--- src/rtl/uart_pkg.sv ---
// Shared UART types and constants for the transmit and receive stages.
// Bit timing defaults to 10 MHz / 115200 baud.
package uart_pkg;

   localparam int DATA_BITS = 8;
   localparam int CLKS_PER_BIT_DEF = 87;

   typedef enum logic [2:0] {
      IDLE,
      START,
      DATA,
      STOP,
      CLEANUP,
      BREAK_WAIT
   } rx_state_t;

endpackage

--- src/rtl/uart_rx_deframer_if.sv ---
// Serial line in, recovered byte stream out.
// The master drives the line and consumes bytes; the slave is the deframer.
interface uart_rx_deframer_if;
   import uart_pkg::*;

   logic                 i_Rx_Serial;
   logic                 o_Rx_DV;
   logic [DATA_BITS-1:0] o_Rx_Byte;
   logic                 o_Frame_Err;
   logic                 o_Rx_Busy;

   modport master (
      output i_Rx_Serial,
      input  o_Rx_DV,
      input  o_Rx_Byte,
      input  o_Frame_Err,
      input  o_Rx_Busy
   );

   modport slave (
      input  i_Rx_Serial,
      output o_Rx_DV,
      output o_Rx_Byte,
      output o_Frame_Err,
      output o_Rx_Busy
   );

endinterface

--- src/rtl/uart_sync_2ff.sv ---
// Two-flop synchronizer for an asynchronous single-bit input.
// The reset value is a parameter so an idle-high line stays idle-high.
module uart_sync_2ff #(
   parameter logic RST_VAL = 1'b0
) (
   input  logic clk,
   input  logic rst_n,
   input  logic d,
   output logic q
);

   logic meta;

   always_ff @(posedge clk or negedge rst_n) begin
      if (!rst_n) begin
         meta <= RST_VAL;
         q    <= RST_VAL;
      end else begin
         meta <= d;
         q    <= meta;
      end
   end

endmodule

--- src/rtl/uart_rx_deframer.sv ---
// 8N1 receiver, mid-bit sampling. Line fall to o_Rx_DV rise takes
// 4 + (CPB-1)/2 + 9*CPB rising edges, first edge to see the low line = 1.
module uart_rx_deframer
   import uart_pkg::*;
#(
   parameter int CLKS_PER_BIT = CLKS_PER_BIT_DEF
) (
   input  logic                clk,
   input  logic                rst_n,
   uart_rx_deframer_if.slave   rx
);

   if (CLKS_PER_BIT < 4) begin : g_cpb_chk
      $error("uart_rx_deframer: CLKS_PER_BIT must be >= 4");
   end

   localparam int CNT_W = $clog2(CLKS_PER_BIT);
   localparam int IDX_W = $clog2(DATA_BITS);
   localparam logic [CNT_W-1:0] CNT_MAX = CNT_W'(CLKS_PER_BIT - 1);
   localparam logic [CNT_W-1:0] CNT_MID = CNT_W'((CLKS_PER_BIT - 1) / 2);
   localparam logic [IDX_W-1:0] IDX_MAX = IDX_W'(DATA_BITS - 1);

   rx_state_t            state;
   rx_state_t            state_n;
   logic [CNT_W-1:0]     clk_cnt;
   logic [IDX_W-1:0]     bit_idx;
   logic [DATA_BITS-1:0] shift_reg;
   logic [DATA_BITS-1:0] byte_q;
   logic                 dv_q;
   logic                 fe_q;
   logic                 busy;
   logic                 rx_s;
   logic                 bit_end;
   logic                 mid_start;

   uart_sync_2ff #(
      .RST_VAL (1'b1)
   ) u_sync (
      .clk   (clk),
      .rst_n (rst_n),
      .d     (rx.i_Rx_Serial),
      .q     (rx_s)
   );

   assign bit_end   = (clk_cnt == CNT_MAX);
   assign mid_start = (clk_cnt == CNT_MID);

   always_ff @(posedge clk or negedge rst_n) begin
      if (!rst_n) begin
         state <= IDLE;
      end else begin
         state <= state_n;
      end
   end

   always_comb begin
      state_n = state;
      unique case (state)
         IDLE:       if (!rx_s) state_n = START;
         START:      if (mid_start) state_n = rx_s ? IDLE : DATA;
         DATA:       if (bit_end && bit_idx == IDX_MAX) state_n = STOP;
         STOP:       if (bit_end) state_n = rx_s ? CLEANUP : BREAK_WAIT;
         CLEANUP:    state_n = IDLE;
         BREAK_WAIT: if (rx_s) state_n = IDLE;
         default:    state_n = IDLE;
      endcase
   end

   always_ff @(posedge clk or negedge rst_n) begin
      if (!rst_n) begin
         clk_cnt   <= '0;
         bit_idx   <= '0;
         shift_reg <= '0;
         byte_q    <= '0;
         dv_q      <= 1'b0;
         fe_q      <= 1'b0;
      end else begin
         dv_q <= 1'b0;
         fe_q <= 1'b0;
         unique case (state)
            START: begin
               clk_cnt <= mid_start ? '0 : clk_cnt + 1'b1;
            end
            DATA: begin
               clk_cnt <= bit_end ? '0 : clk_cnt + 1'b1;
               if (bit_end) begin
                  shift_reg[bit_idx] <= rx_s;
                  bit_idx            <= bit_idx + 1'b1;
               end
            end
            STOP: begin
               clk_cnt <= bit_end ? '0 : clk_cnt + 1'b1;
               // byte is only published when the stop bit is good
               if (bit_end && rx_s) begin
                  byte_q <= shift_reg;
                  dv_q   <= 1'b1;
               end
               fe_q <= bit_end && !rx_s;
            end
            default: begin
               clk_cnt <= '0;
               bit_idx <= '0;
            end
         endcase
      end
   end

   always_comb begin
      busy = (state != IDLE);
   end

   assign rx.o_Rx_DV     = dv_q;
   assign rx.o_Frame_Err = fe_q;
   assign rx.o_Rx_Byte   = byte_q;
   assign rx.o_Rx_Busy   = busy;

endmodule

--- src/flat_wrapper.sv ---
// flat-port wrapper written by rule: the top's interface ports become plain ports
module uart_rx_deframer_flat import uart_pkg::*;
#(
   parameter int CLKS_PER_BIT = CLKS_PER_BIT_DEF
)
  (clk, rst_n, rx_i_Rx_Serial, rx_o_Rx_DV, rx_o_Rx_Byte, rx_o_Frame_Err, rx_o_Rx_Busy);
  uart_rx_deframer_if rx_i ();
  input  logic clk;
  input  logic rst_n;
  input wire logic [$bits(rx_i.i_Rx_Serial)-1:0] rx_i_Rx_Serial;
  output wire logic [$bits(rx_i.o_Rx_DV)-1:0] rx_o_Rx_DV;
  output wire logic [$bits(rx_i.o_Rx_Byte)-1:0] rx_o_Rx_Byte;
  output wire logic [$bits(rx_i.o_Frame_Err)-1:0] rx_o_Frame_Err;
  output wire logic [$bits(rx_i.o_Rx_Busy)-1:0] rx_o_Rx_Busy;
  assign rx_i.i_Rx_Serial = rx_i_Rx_Serial;
  assign rx_o_Rx_DV = rx_i.o_Rx_DV;
  assign rx_o_Rx_Byte = rx_i.o_Rx_Byte;
  assign rx_o_Frame_Err = rx_i.o_Frame_Err;
  assign rx_o_Rx_Busy = rx_i.o_Rx_Busy;
  uart_rx_deframer #(.CLKS_PER_BIT(CLKS_PER_BIT)) u_core (.clk(clk), .rst_n(rst_n), .rx(rx_i));
endmodule
--- config.mk ---
export PLATFORM = ihp-sg13g2
export DESIGN_NAME = uart_rx_deframer_flat
export DESIGN_NICKNAME = d
export VERILOG_FILES = /design/src/rtl/uart_pkg.sv /design/src/rtl/uart_rx_deframer_if.sv /design/src/rtl/uart_sync_2ff.sv /design/src/rtl/uart_rx_deframer.sv /design/src/flat_wrapper.sv
export SDC_FILE = /design/constraint.sdc
export NUM_CORES = 1
export LEC_CHECK = 0
export CAP_MARGIN = 20
export CORE_UTILIZATION = 36
export CTS_CLUSTER_SIZE = 5
export DETAILED_ROUTE_END_ITERATION = 6
export DONT_BUFFER_PORTS = 1
export HOLD_SLACK_MARGIN = 0.03
export PLACE_DENSITY = 0.58
export SLEW_MARGIN = 15
export SYNTH_ARGS = -nofsm -noshare
export SYNTH_HDL_FRONTEND = slang
export SYNTH_HIERARCHICAL = 1
export SYNTH_SLANG_ARGS = --single-unit
--- constraint.sdc ---
create_clock -name clk -period 1.2 [get_ports clk]
set_input_delay 0.06 -clock clk [delete_from_list [all_inputs] [get_ports clk]]
set_output_delay 0.06 -clock clk [all_outputs]
set_load 0.01 [all_outputs]
==> results.json, run 1 <==
{
  "fin_skew_ps": 4.86,
  "required_ps": 1300,
  "rsz0062_at_grt": "no",
  "clk_latency_ps": 220,
  "path_max_fanout": 6,
  "taps": 0,
  "hpwl_mm": 3.07,
  "hold_ws_ps": 195,
  "die_h_microns": 124,
  "grt_pass1_wl_mm": 7.20,
  "powerDensity_nw_per_um2": 813,
  "r2r-start": "u_core/clk_cnt[4]",
  "num_rows": 23,
  "syn_nets": 152,
  "drt-wirelength-per-cell_microns": 24.8,
  "syn-cell-area_sq_um": 2880,
  "vias_per_cell": 6.41,
  "dieWidth_microns": 124,
  "cts_sinks": 33,
  "min_to": "u_core/u_sync/q",
  "ys.flop_type": "dfrbpq_1",
  "cts-buffers-inserted": 9,
  "seq_area_frac_synth": 0.561,
  "min_period_over_period": 0.940,
  "maxCapViolations": 0,
  "drt-pass1-iter-count": 4,
  "synth-seq-cells": 33,
  "worstReg2RegEnd": "u_core/shift_reg[1]",
  "fmax_mhz": 886,
  "worstPathArrival_ps": 1230,
  "finalHoldViolCount": 0,
  "die_area_sq_um": 15500,
  "cts_root_buf": "buf_4",
  "gp_congestion": 0.458,
  "path_clk_slew_ps": 40,
  "slew_headroom": 0.890,
  "ios": 14,
  "tns_ps": 0,
  "layout-drive-gt1-share": 0.105,
  "cts_htree_levels": 3,
  "fanout_violations": 0,
  "drt-total-wl_mm": 4.50,
  "vdd_ir_drop_max_uv": 5740,
  "num_vias": 1160,
  "power_leakage_nw": 292,
  "min_path_type": "flip-flop to flip-flop",
  "cp-end-kind": "flip-flop",
  "worst_pin_slew_ps": 275,
  "grt_pass1_vias": 1178,
  "period_needed_ps": 1130,
  "antenna_left": 0,
  "grt_remaining_overflow": 0,
  "worstRegToRegCells": 6,
  "synth.avg_cell_area_sq_um": 19.3,
  "num_antenna_cells": 0,
  "path_class": "flip-flop to flip-flop",
  "yosys_warnings": 5,
  "drc_errors": 0,
  "final_max_slew_viol_count": 0,
  "coreArea_sq_um": 7720,
  "finalSetupViolations": 0,
  "nets": 179,
  "hold_depth": 0,
  "grt_max_degree": 34,
  "port_buffers": 0,
  "synth_cells": 149,
  "outcome": "finished, final reports clean",
  "dr.first_iter.drc_count": 103,
  "startpoint_type": "flip-flop",
  "cts_tree": "done",
  "initial_core_util": 0.373,
  "antenna_found_initial": 0,
  "reg2reg_setup_slack_ps": 70,
  "cts_max_path_buffers": 2,
  "hold_start": "u_core/u_sync/meta",
  "grt_util_all_layers": 0.0425,
  "netlist-cell-type-count": 29,
  "layout-area-overhead-vs-synth_pct": 11.5
}
[layer usage]
metal	wire [microns]	track usage	vias up
Metal3	1960	0.0709	20
Metal2	2380	0.101	517
Metal4	144	0.00212	6
Metal5	5	0	-
Metal1	-	-	617
[logic make-up (layout without fill, tap and decap cells)]
| kind of cell | after synthesis | in the layout | share of synthesized area |
|---|---|---|---|
| flops | 33 | 33 | 0.561 |
| xor+xnor | 6 | 6 | 0.0302 |
| buf+inv | 15 | 47 | 0.0390 |
| mux | 17 | 17 | 0.107 |
| simple gates | 60 | 60 | 0.202 |
| compound gates | 18 | 18 | 0.0610 |
[power by group]
group	switching [W]	internal (W)	total, W
logic	0.000191	0.000167	0.000358
clock network	0.000270	0.000292	0.000562
registers	0.0000612	0.00163	0.00169
total	0.000522	0.00209	0.00261
[cell usage after synthesis, types with 2 or more instances]
cell      instances  area share
nor4_1            2      0.0076
nand4_1           5       0.019
mux2_1           17        0.11
or4_1             3       0.015
xor2_1            4       0.020
o21ai_1           6       0.019
nand2b_1          8       0.025
nor3_1            3      0.0094
a21oi_1           8       0.025
buf_4             2       0.010
nor2b_1           3      0.0094
nor2_1            6       0.015
or3_1             2      0.0088
nand2_1           7       0.018
and2_1            5       0.016
buf_1             3      0.0076
nand3_1          10       0.031
and4_1            2       0.010
dfrbpq_1         33        0.56
a21o_1            3       0.013
inv_2             2      0.0050
inv_1             7       0.013
xnor2_1           2       0.010
[critical path: stages, from the launching register on]
cell and delay, ps:
dfrbpq_2 220, nand3b_1 140, nor3_2 160, buf_8 110, buf_2 90, nand4_1 130
mux2_1 160
[placed cells by master (no fill, tap or decap), types with 3 or more instances in the layout]
cell,n
buf_4,11
nand3_1,10
nor2_1,6
buf_1,16
or4_1,3
a21oi_1,8
nor3_1,3
o21ai_1,6
and2_1,5
nor2b_1,3
dfrbpq_1,32
a21o_1,3
xor2_1,4
nand2b_1,6
nand2_1,7
inv_1,14
nand4_1,5
mux2_1,17
[per-stage QoR]
stage / power (W) / util / setup WS (ps) / cell area [sq um] / instances
finish: 0.00261 / 0.416 / 71.9 / 3220 / 181
global route: 0.00274 / 0.416 / 0.104 / 3220 / 181
CTS: 0.00261 / 0.406 / 17.4 / 3130 / 175
detailed placement: 0.00203 / 0.380 / 43.1 / 2930 / 157
global placement: 0.00202 / 0.380 / 83.3 / 2930 / 157
floorplan: 0.00194 / - / 134 / 2880 / 149
[final cells by class]
type | count | area, sq um
Clock buffer | 9 | 131
Fill cell | 488 | 4510
Multi-Input combinational cell | 101 | 1160
Clock inverter | 7 | 38.1
Inverter | 9 | 52.6
Sequential cell | 33 | 1620
Timing Repair Buffer | 22 | 210
[worst max path at each step]
| stage | from | end | slack [ps] | cells after the start |
|---|---|---|---|---|
| 2_1_floorplan | u_core/clk_cnt[0] | u_core/rx.o_Rx_Byte[0] | 130 | 5 |
| 3_3_place_gp | u_core/clk_cnt[4] | u_core/rx.o_Rx_Byte[7] | 80 | 5 |
| 3_5_place_dp | u_core/clk_cnt[2] | u_core/shift_reg[2] | 40 | 6 |
| 4_1_cts | rst_n | u_core/rx.o_Rx_Byte[4] | 20 | 1 |
| 5_1_grt | u_core/clk_cnt[4] | u_core/shift_reg[1] | 0.1 | 6 |
| 6_report | u_core/clk_cnt[4] | u_core/shift_reg[1] | 70 | 6 |
[repair_timing]
item	in CTS	in global routing
endpoints found under the hold margin	34	0
hold buffers	2	0
setup buffers	0	1
resized for setup	0	6
setup endpoints to repair	0	12
Power figures use the tool's default switching activity.
==> run 2, diff against run 1 <==
--- a/config.mk
+++ b/config.mk
@@ -11,7 +11,7 @@
 export DETAILED_ROUTE_END_ITERATION = 6
 export DONT_BUFFER_PORTS = 1
 export HOLD_SLACK_MARGIN = 0.03
-export PLACE_DENSITY = 0.58
+export PLACE_DENSITY = 0.5
 export SLEW_MARGIN = 15
 export SYNTH_ARGS = -nofsm -noshare
 export SYNTH_HDL_FRONTEND = slang
==> run 2 against run 1 <==
  * Register-to-register slack better by 20 ps
  * Non-clock buffer count rose by 5
  * Die area is the same
  * Sequential share of layout area about the same
  * Critical path depth decreased by 1
  * Via count grew 2.5%
  * Critical path type unchanged
  * Highest routed layer is now Metal4
==> results.json, run 2 (synthesized netlist as in run 1, its figures left out) <==
{
  "die_h_microns": 124,
  "worstRegToRegCells": 5,
  "wl_metal2_mm": 2.37,
  "p_int_w": 0.00209,
  "final_common_cell": "dfrbpq_1",
  "hold_depth": 0,
  "min_path_type": "flip-flop to flip-flop",
  "num_rows": 23,
  "coreArea_sq_um": 7720,
  "nets": 184,
  "cp-end-kind": "flip-flop",
  "antenna_found_initial": 0,
  "die_area_sq_um": 15500,
  "outcome": "finished, final reports clean",
  "place_ws_ps": 64.7,
  "powerDensity_nw_per_um2": 815,
  "hpwl_mm": 3.19,
  "finalSetupViolations": 0,
  "final_max_slew_viol_count": 0,
  "cts_max_path_buffers": 2,
  "initial_core_util": 0.373,
  "reg2reg_setup_slack_ps": 90,
  "startpoint_type": "flip-flop",
  "rsz0062_at_grt": "no",
  "port_buffers": 0,
  "clk_latency_ps": 230,
  "layout_setup_ws_ps": 93.8,
  "switchingPower_w": 0.000526,
  "crit_chain": "nand2b_1, buf_1, nor4_1, mux2_1, a21oi_1",
  "drt-pass1-iter-count": 4,
  "grt_remaining_overflow": 0,
  "fin_skew_ps": 10.1,
  "p_total_w": 0.00262,
  "path_clk_slew_ps": 40,
  "worstPathArrival_ps": 1210,
  "layout_common_cells": "dfrbpq_1, buf_1, mux2_1",
  "power_leakage_nw": 294,
  "min_period_over_period": 0.922,
  "num_antenna_cells": 0,
  "finalHoldViolCount": 0,
  "comb_power_share": 0.143,
  "vdd_ir_drop_max_uv": 6310,
  "worst_pin_slew_ps": 273,
  "grt_max_degree": 34,
  "period_needed_ps": 1110,
  "grt_pass1_vias": 1184,
  "required_ps": 1300,
  "cts_setup_buffers": 0,
  "layout-drive-gt1-share": 0.0806,
  "critical-path-max-stage-delay_ps": 250,
  "r2r-start": "u_core/clk_cnt[2]",
  "drt-total-wl_mm": 4.59,
  "p_seq_frac": 0.641,
  "switching_share": 0.201,
  "vias_per_cell": 6.39,
  "cts_tree": "done",
  "dieWidth_microns": 124,
  "metal3WireLength_mm": 1.98,
  "wl_metal4_microns": 237,
  "worstReg2RegEnd": "u_core/bit_idx[2]",
  "ios": 14,
  "cts_sinks": 33,
  "clockPowerShare": 0.216,
  "taps": 0,
  "drc_errors": 0,
  "cts-buffers-inserted": 9,
  "gp_congestion": 0.451,
  "num_vias": 1189,
  "cts_root_buf": "buf_4",
  "path_max_fanout": 5,
  "fmax_mhz": 904,
  "cts_htree_levels": 3,
  "critPathSlowestCell": "nor4_1",
  "min_to": "u_core/u_sync/q",
  "fanout_violations": 0,
  "layout-area-overhead-vs-synth_pct": 11.4,
  "antenna_left": 0,
  "fin_util": 0.416,
  "grt_pass1_wl_mm": 7.40,
  "maxCapViolations": 0,
  "dr.first_iter.drc_count": 107,
  "slew_headroom": 0.891,
  "grt_util_all_layers": 0.0444,
  "hold_start": "u_core/u_sync/meta",
  "path_class": "flip-flop to flip-flop",
  "tns_ps": 0,
  "drt-wirelength-per-cell_microns": 24.7
}
[run 2: cell types whose count changed in the layout (fill, tap and decap cells not counted)]
cell      delta
buf_1        +6
buf_2        +2
buf_4        -2
nand2b_1     +2
nand2b_2     -2
buf_8        -1
dfrbpq_1     +1
dfrbpq_2     -1
[run 2: how the worst max path moves through the flow]
stage                                 start  slack [ps]  cells after the start                endpoint
final                     u_core/clk_cnt[2]          90                      5       u_core/bit_idx[2]
after detailed placement  u_core/clk_cnt[2]          60                      5  u_core/rx.o_Rx_Byte[2]
after CTS                             rst_n         0.4                      1  u_core/rx.o_Rx_Byte[0]
after global routing      u_core/clk_cnt[2]           8                      6     u_core/shift_reg[0]
after global placement    u_core/clk_cnt[0]          90                      5  u_core/rx.o_Rx_Byte[4]
after floorplan           u_core/clk_cnt[0]         130                      5  u_core/rx.o_Rx_Byte[0]
[run 2: timing repair]
action | in CTS | in global routing
endpoints found under the hold margin | 34 | 0
setup endpoints to repair | 0 | 9
resized for setup | 0 | 3
hold buffers | 2 | 0
[run 2: through the flow]
stage                     instance area (sq um)  instances  hold WS, ps
after floorplan                            2880        149          108
after global placement                     2970        163          109
after detailed placement                   2970        163          112
after CTS                                  3170        181          196
after global routing                       3210        186          201
final                                      3210        186          195
[run 2: per-layer routing]
| metal | share of wire | vias to the layer above | GRT usage |
|---|---|---|---|
| Metal5 | 0 | - | 0 |
| Metal4 | 0.052 | 0 | 0 |
| Metal3 | 0.43 | 45 | 0.0661 |
| Metal2 | 0.52 | 529 | 0.118 |
| Metal1 | - | 615 | - |
[run 2: final cells by class]
cell class	count	area, sq um
clock buffer	9	131
clock inverter	7	38.1
fill	481	4510
inverter	9	52.6
multi-input combinational	101	1150
sequential	33	1620
timing repair buffer	27	220
[run 2: power by group through the flow]
stage,logic (W),clock network [W],registers [W]
floorplan,0.000231,0,0.00171
global placement,0.000347,0,0.00169
detailed placement,0.000348,0,0.00170
CTS,0.000374,0.000591,0.00168
global route,0.000428,0.000635,0.00169
finish,0.000374,0.000565,0.00168
[run 2: worst max-delay path, delay by kind of cell (launching register included)]
family / cells / cell delay [ps]
compound gates: 1 / 80
simple gates: 2 / 360
mux: 1 / 220
buf+inv: 1 / 100
flops: 1 / 230
==> run 3, diff against run 2 <==
--- a/config.mk
+++ b/config.mk
@@ -11,7 +11,6 @@
 export DETAILED_ROUTE_END_ITERATION = 6
 export DONT_BUFFER_PORTS = 1
 export HOLD_SLACK_MARGIN = 0.03
-export PLACE_DENSITY = 0.5
 export SLEW_MARGIN = 15
 export SYNTH_ARGS = -nofsm -noshare
 export SYNTH_HDL_FRONTEND = slang
==> run 3 against run 2 <==
  * Routed wire length down 12%
  * Largest cell class unchanged
  * Cell count shrank 2.2%
  * Sequential power about the same
  * Clock-buffer cell count did not move
  * Maximum frequency shrank 1.2%
  * Critical endpoint is now u_core/rx.o_Rx_Byte[0]
  * Sequential cell count stayed put
==> results.json, run 3 (synthesized netlist as in run 1, its figures left out) <==
{
  "outcome": "finished, final reports clean",
  "gp_congestion": 0.458,
  "initial_core_util": 0.373,
  "nets": 180,
  "cts_sinks": 33,
  "antenna_found_initial": 0,
  "cts_htree_levels": 3,
  "slew_headroom": 0.889,
  "fin_util": 0.414,
  "grt_util_all_layers": 0.0393,
  "dr.first_iter.drc_count": 71,
  "layout-area-overhead-vs-synth_pct": 11.0,
  "required_ps": 1300,
  "ios": 14,
  "hold_depth": 0,
  "fmax_mhz": 893,
  "grt_pass1_vias": 1111,
  "power_leakage_nw": 296,
  "powerDensity_nw_per_um2": 813,
  "path_clk_slew_ps": 40,
  "num_rows": 23,
  "critical-path-max-stage-delay_ps": 210,
  "coreArea_sq_um": 7720,
  "layout-drive-gt1-share": 0.0934,
  "num-fill-cells": 469,
  "finalSetupViolations": 0,
  "critPathSlowestCell": "dfrbpq_1",
  "dieWidth_microns": 124,
  "maxCapViolations": 0,
  "path_max_fanout": 8,
  "period_needed_ps": 1120,
  "layout_common_cells": "dfrbpq_1, buf_1, mux2_1",
  "cts_root_buf": "buf_4",
  "rsz0062_at_grt": "no",
  "drt-wirelength-per-cell_microns": 22.1,
  "tns_ps": 0,
  "crit_chain": "nand2b_1, nor3_2, nand4_1, buf_4, mux2_1",
  "finalHoldViolCount": 0,
  "startpoint_type": "flip-flop",
  "port_buffers": 0,
  "cp-end-kind": "flip-flop",
  "taps": 0,
  "hold_start": "u_core/u_sync/meta",
  "worstReg2RegEnd": "u_core/rx.o_Rx_Byte[0]",
  "grt_pass1_wl_mm": 6.62,
  "die_area_sq_um": 15500,
  "final_max_slew_viol_count": 0,
  "final_common_cell": "dfrbpq_1",
  "drt-pass1-iter-count": 4,
  "vdd_ir_drop_max_uv": 5500,
  "cts-buffers-inserted": 9,
  "cts_max_path_buffers": 2,
  "worst_pin_slew_ps": 279,
  "grt_remaining_overflow": 0,
  "min_to": "u_core/u_sync/q",
  "fin_skew_ps": 4.37,
  "p_total_w": 0.00260,
  "num_vias": 1104,
  "regArea_sq_um": 1620,
  "hpwl_mm": 2.84,
  "worstRegToRegCells": 5,
  "die_h_microns": 124,
  "reg2reg_setup_slack_ps": 80,
  "grt_max_degree": 34,
  "r2r-start": "u_core/clk_cnt[5]",
  "num_antenna_cells": 0,
  "clk_latency_ps": 220,
  "multi_input_area_sq_um": 1160,
  "path_class": "flip-flop to flip-flop",
  "cts_tree": "done",
  "drt-total-wl_mm": 4.03,
  "vias_per_cell": 6.07,
  "min_period_over_period": 0.933,
  "antenna_left": 0,
  "worstPathArrival_ps": 1220,
  "min_path_type": "flip-flop to flip-flop",
  "fanout_violations": 0,
  "drc_errors": 0
}
==> run 3: through the flow <==
stage                     instances  cell area, sq um  hold WS, ps  setup WS (ps)
after floorplan                 149              2880          108            134
after global placement          158              2930          110           98.9
after detailed placement        158              2930          110           64.2
after CTS                       176              3140          196           50.1
after global routing            182              3200          199           16.3
final                           182              3200          195           80.5
==> run 3: area by class of cell <==
type | instances | share of cell area
Inverter | 9 | 0.0164
Timing Repair Buffer | 23 | 0.0607
Sequential cell | 33 | 0.506
Clock inverter | 7 | 0.0119
Multi-Input combinational cell | 101 | 0.364
Clock buffer | 9 | 0.0408
==> run 3: worst max-delay path by stage <==
stage / from / to / slack [ps] / depth (start not counted)
3_5_place_dp: u_core/clk_cnt[2] / u_core/rx.o_Rx_Byte[7] / 60 / 5
3_3_place_gp: u_core/clk_cnt[4] / u_core/shift_reg[7] / 100 / 5
6_report: u_core/clk_cnt[5] / u_core/rx.o_Rx_Byte[0] / 80 / 5
4_1_cts: rst_n / u_core/rx.o_Rx_Byte[7] / 50 / 1
5_1_grt: u_core/clk_cnt[4] / u_core/shift_reg[1] / 20 / 5
2_1_floorplan: u_core/clk_cnt[0] / u_core/rx.o_Rx_Byte[0] / 130 / 5
==> run 3: power breakdown <==
group | switching [W] | internal [W] | total [W]
clock | 0.000256 | 0.000291 | 0.000548
sequential | 0.0000590 | 0.00163 | 0.00169
combinational | 0.000190 | 0.000169 | 0.000359
==> run 3: worst max-delay path: cells and delay by family (launching register included) <==
kind                   cells  cell delay [ps]
buffers and inverters      1              150
AND/OR/NAND/NOR            3              510
flip-flops                 1              210
multiplexers               1              140
==> run 3: routing by layer <==
layer   GRT usage  up-vias  routed length (microns)
Metal1          -      618                        -
Metal2      0.104      472                     2170
Metal3     0.0586       14                     1770
Metal4          0        0                       88
Metal5          0        -                        0
==> run 3: what timing repair did <==
item,4_1_cts,5_1_grt
hold buffers,2,0
endpoints found under the setup margin,0,15
resized for setup,0,5
setup buffers,0,0
endpoints found under the hold margin,34,0
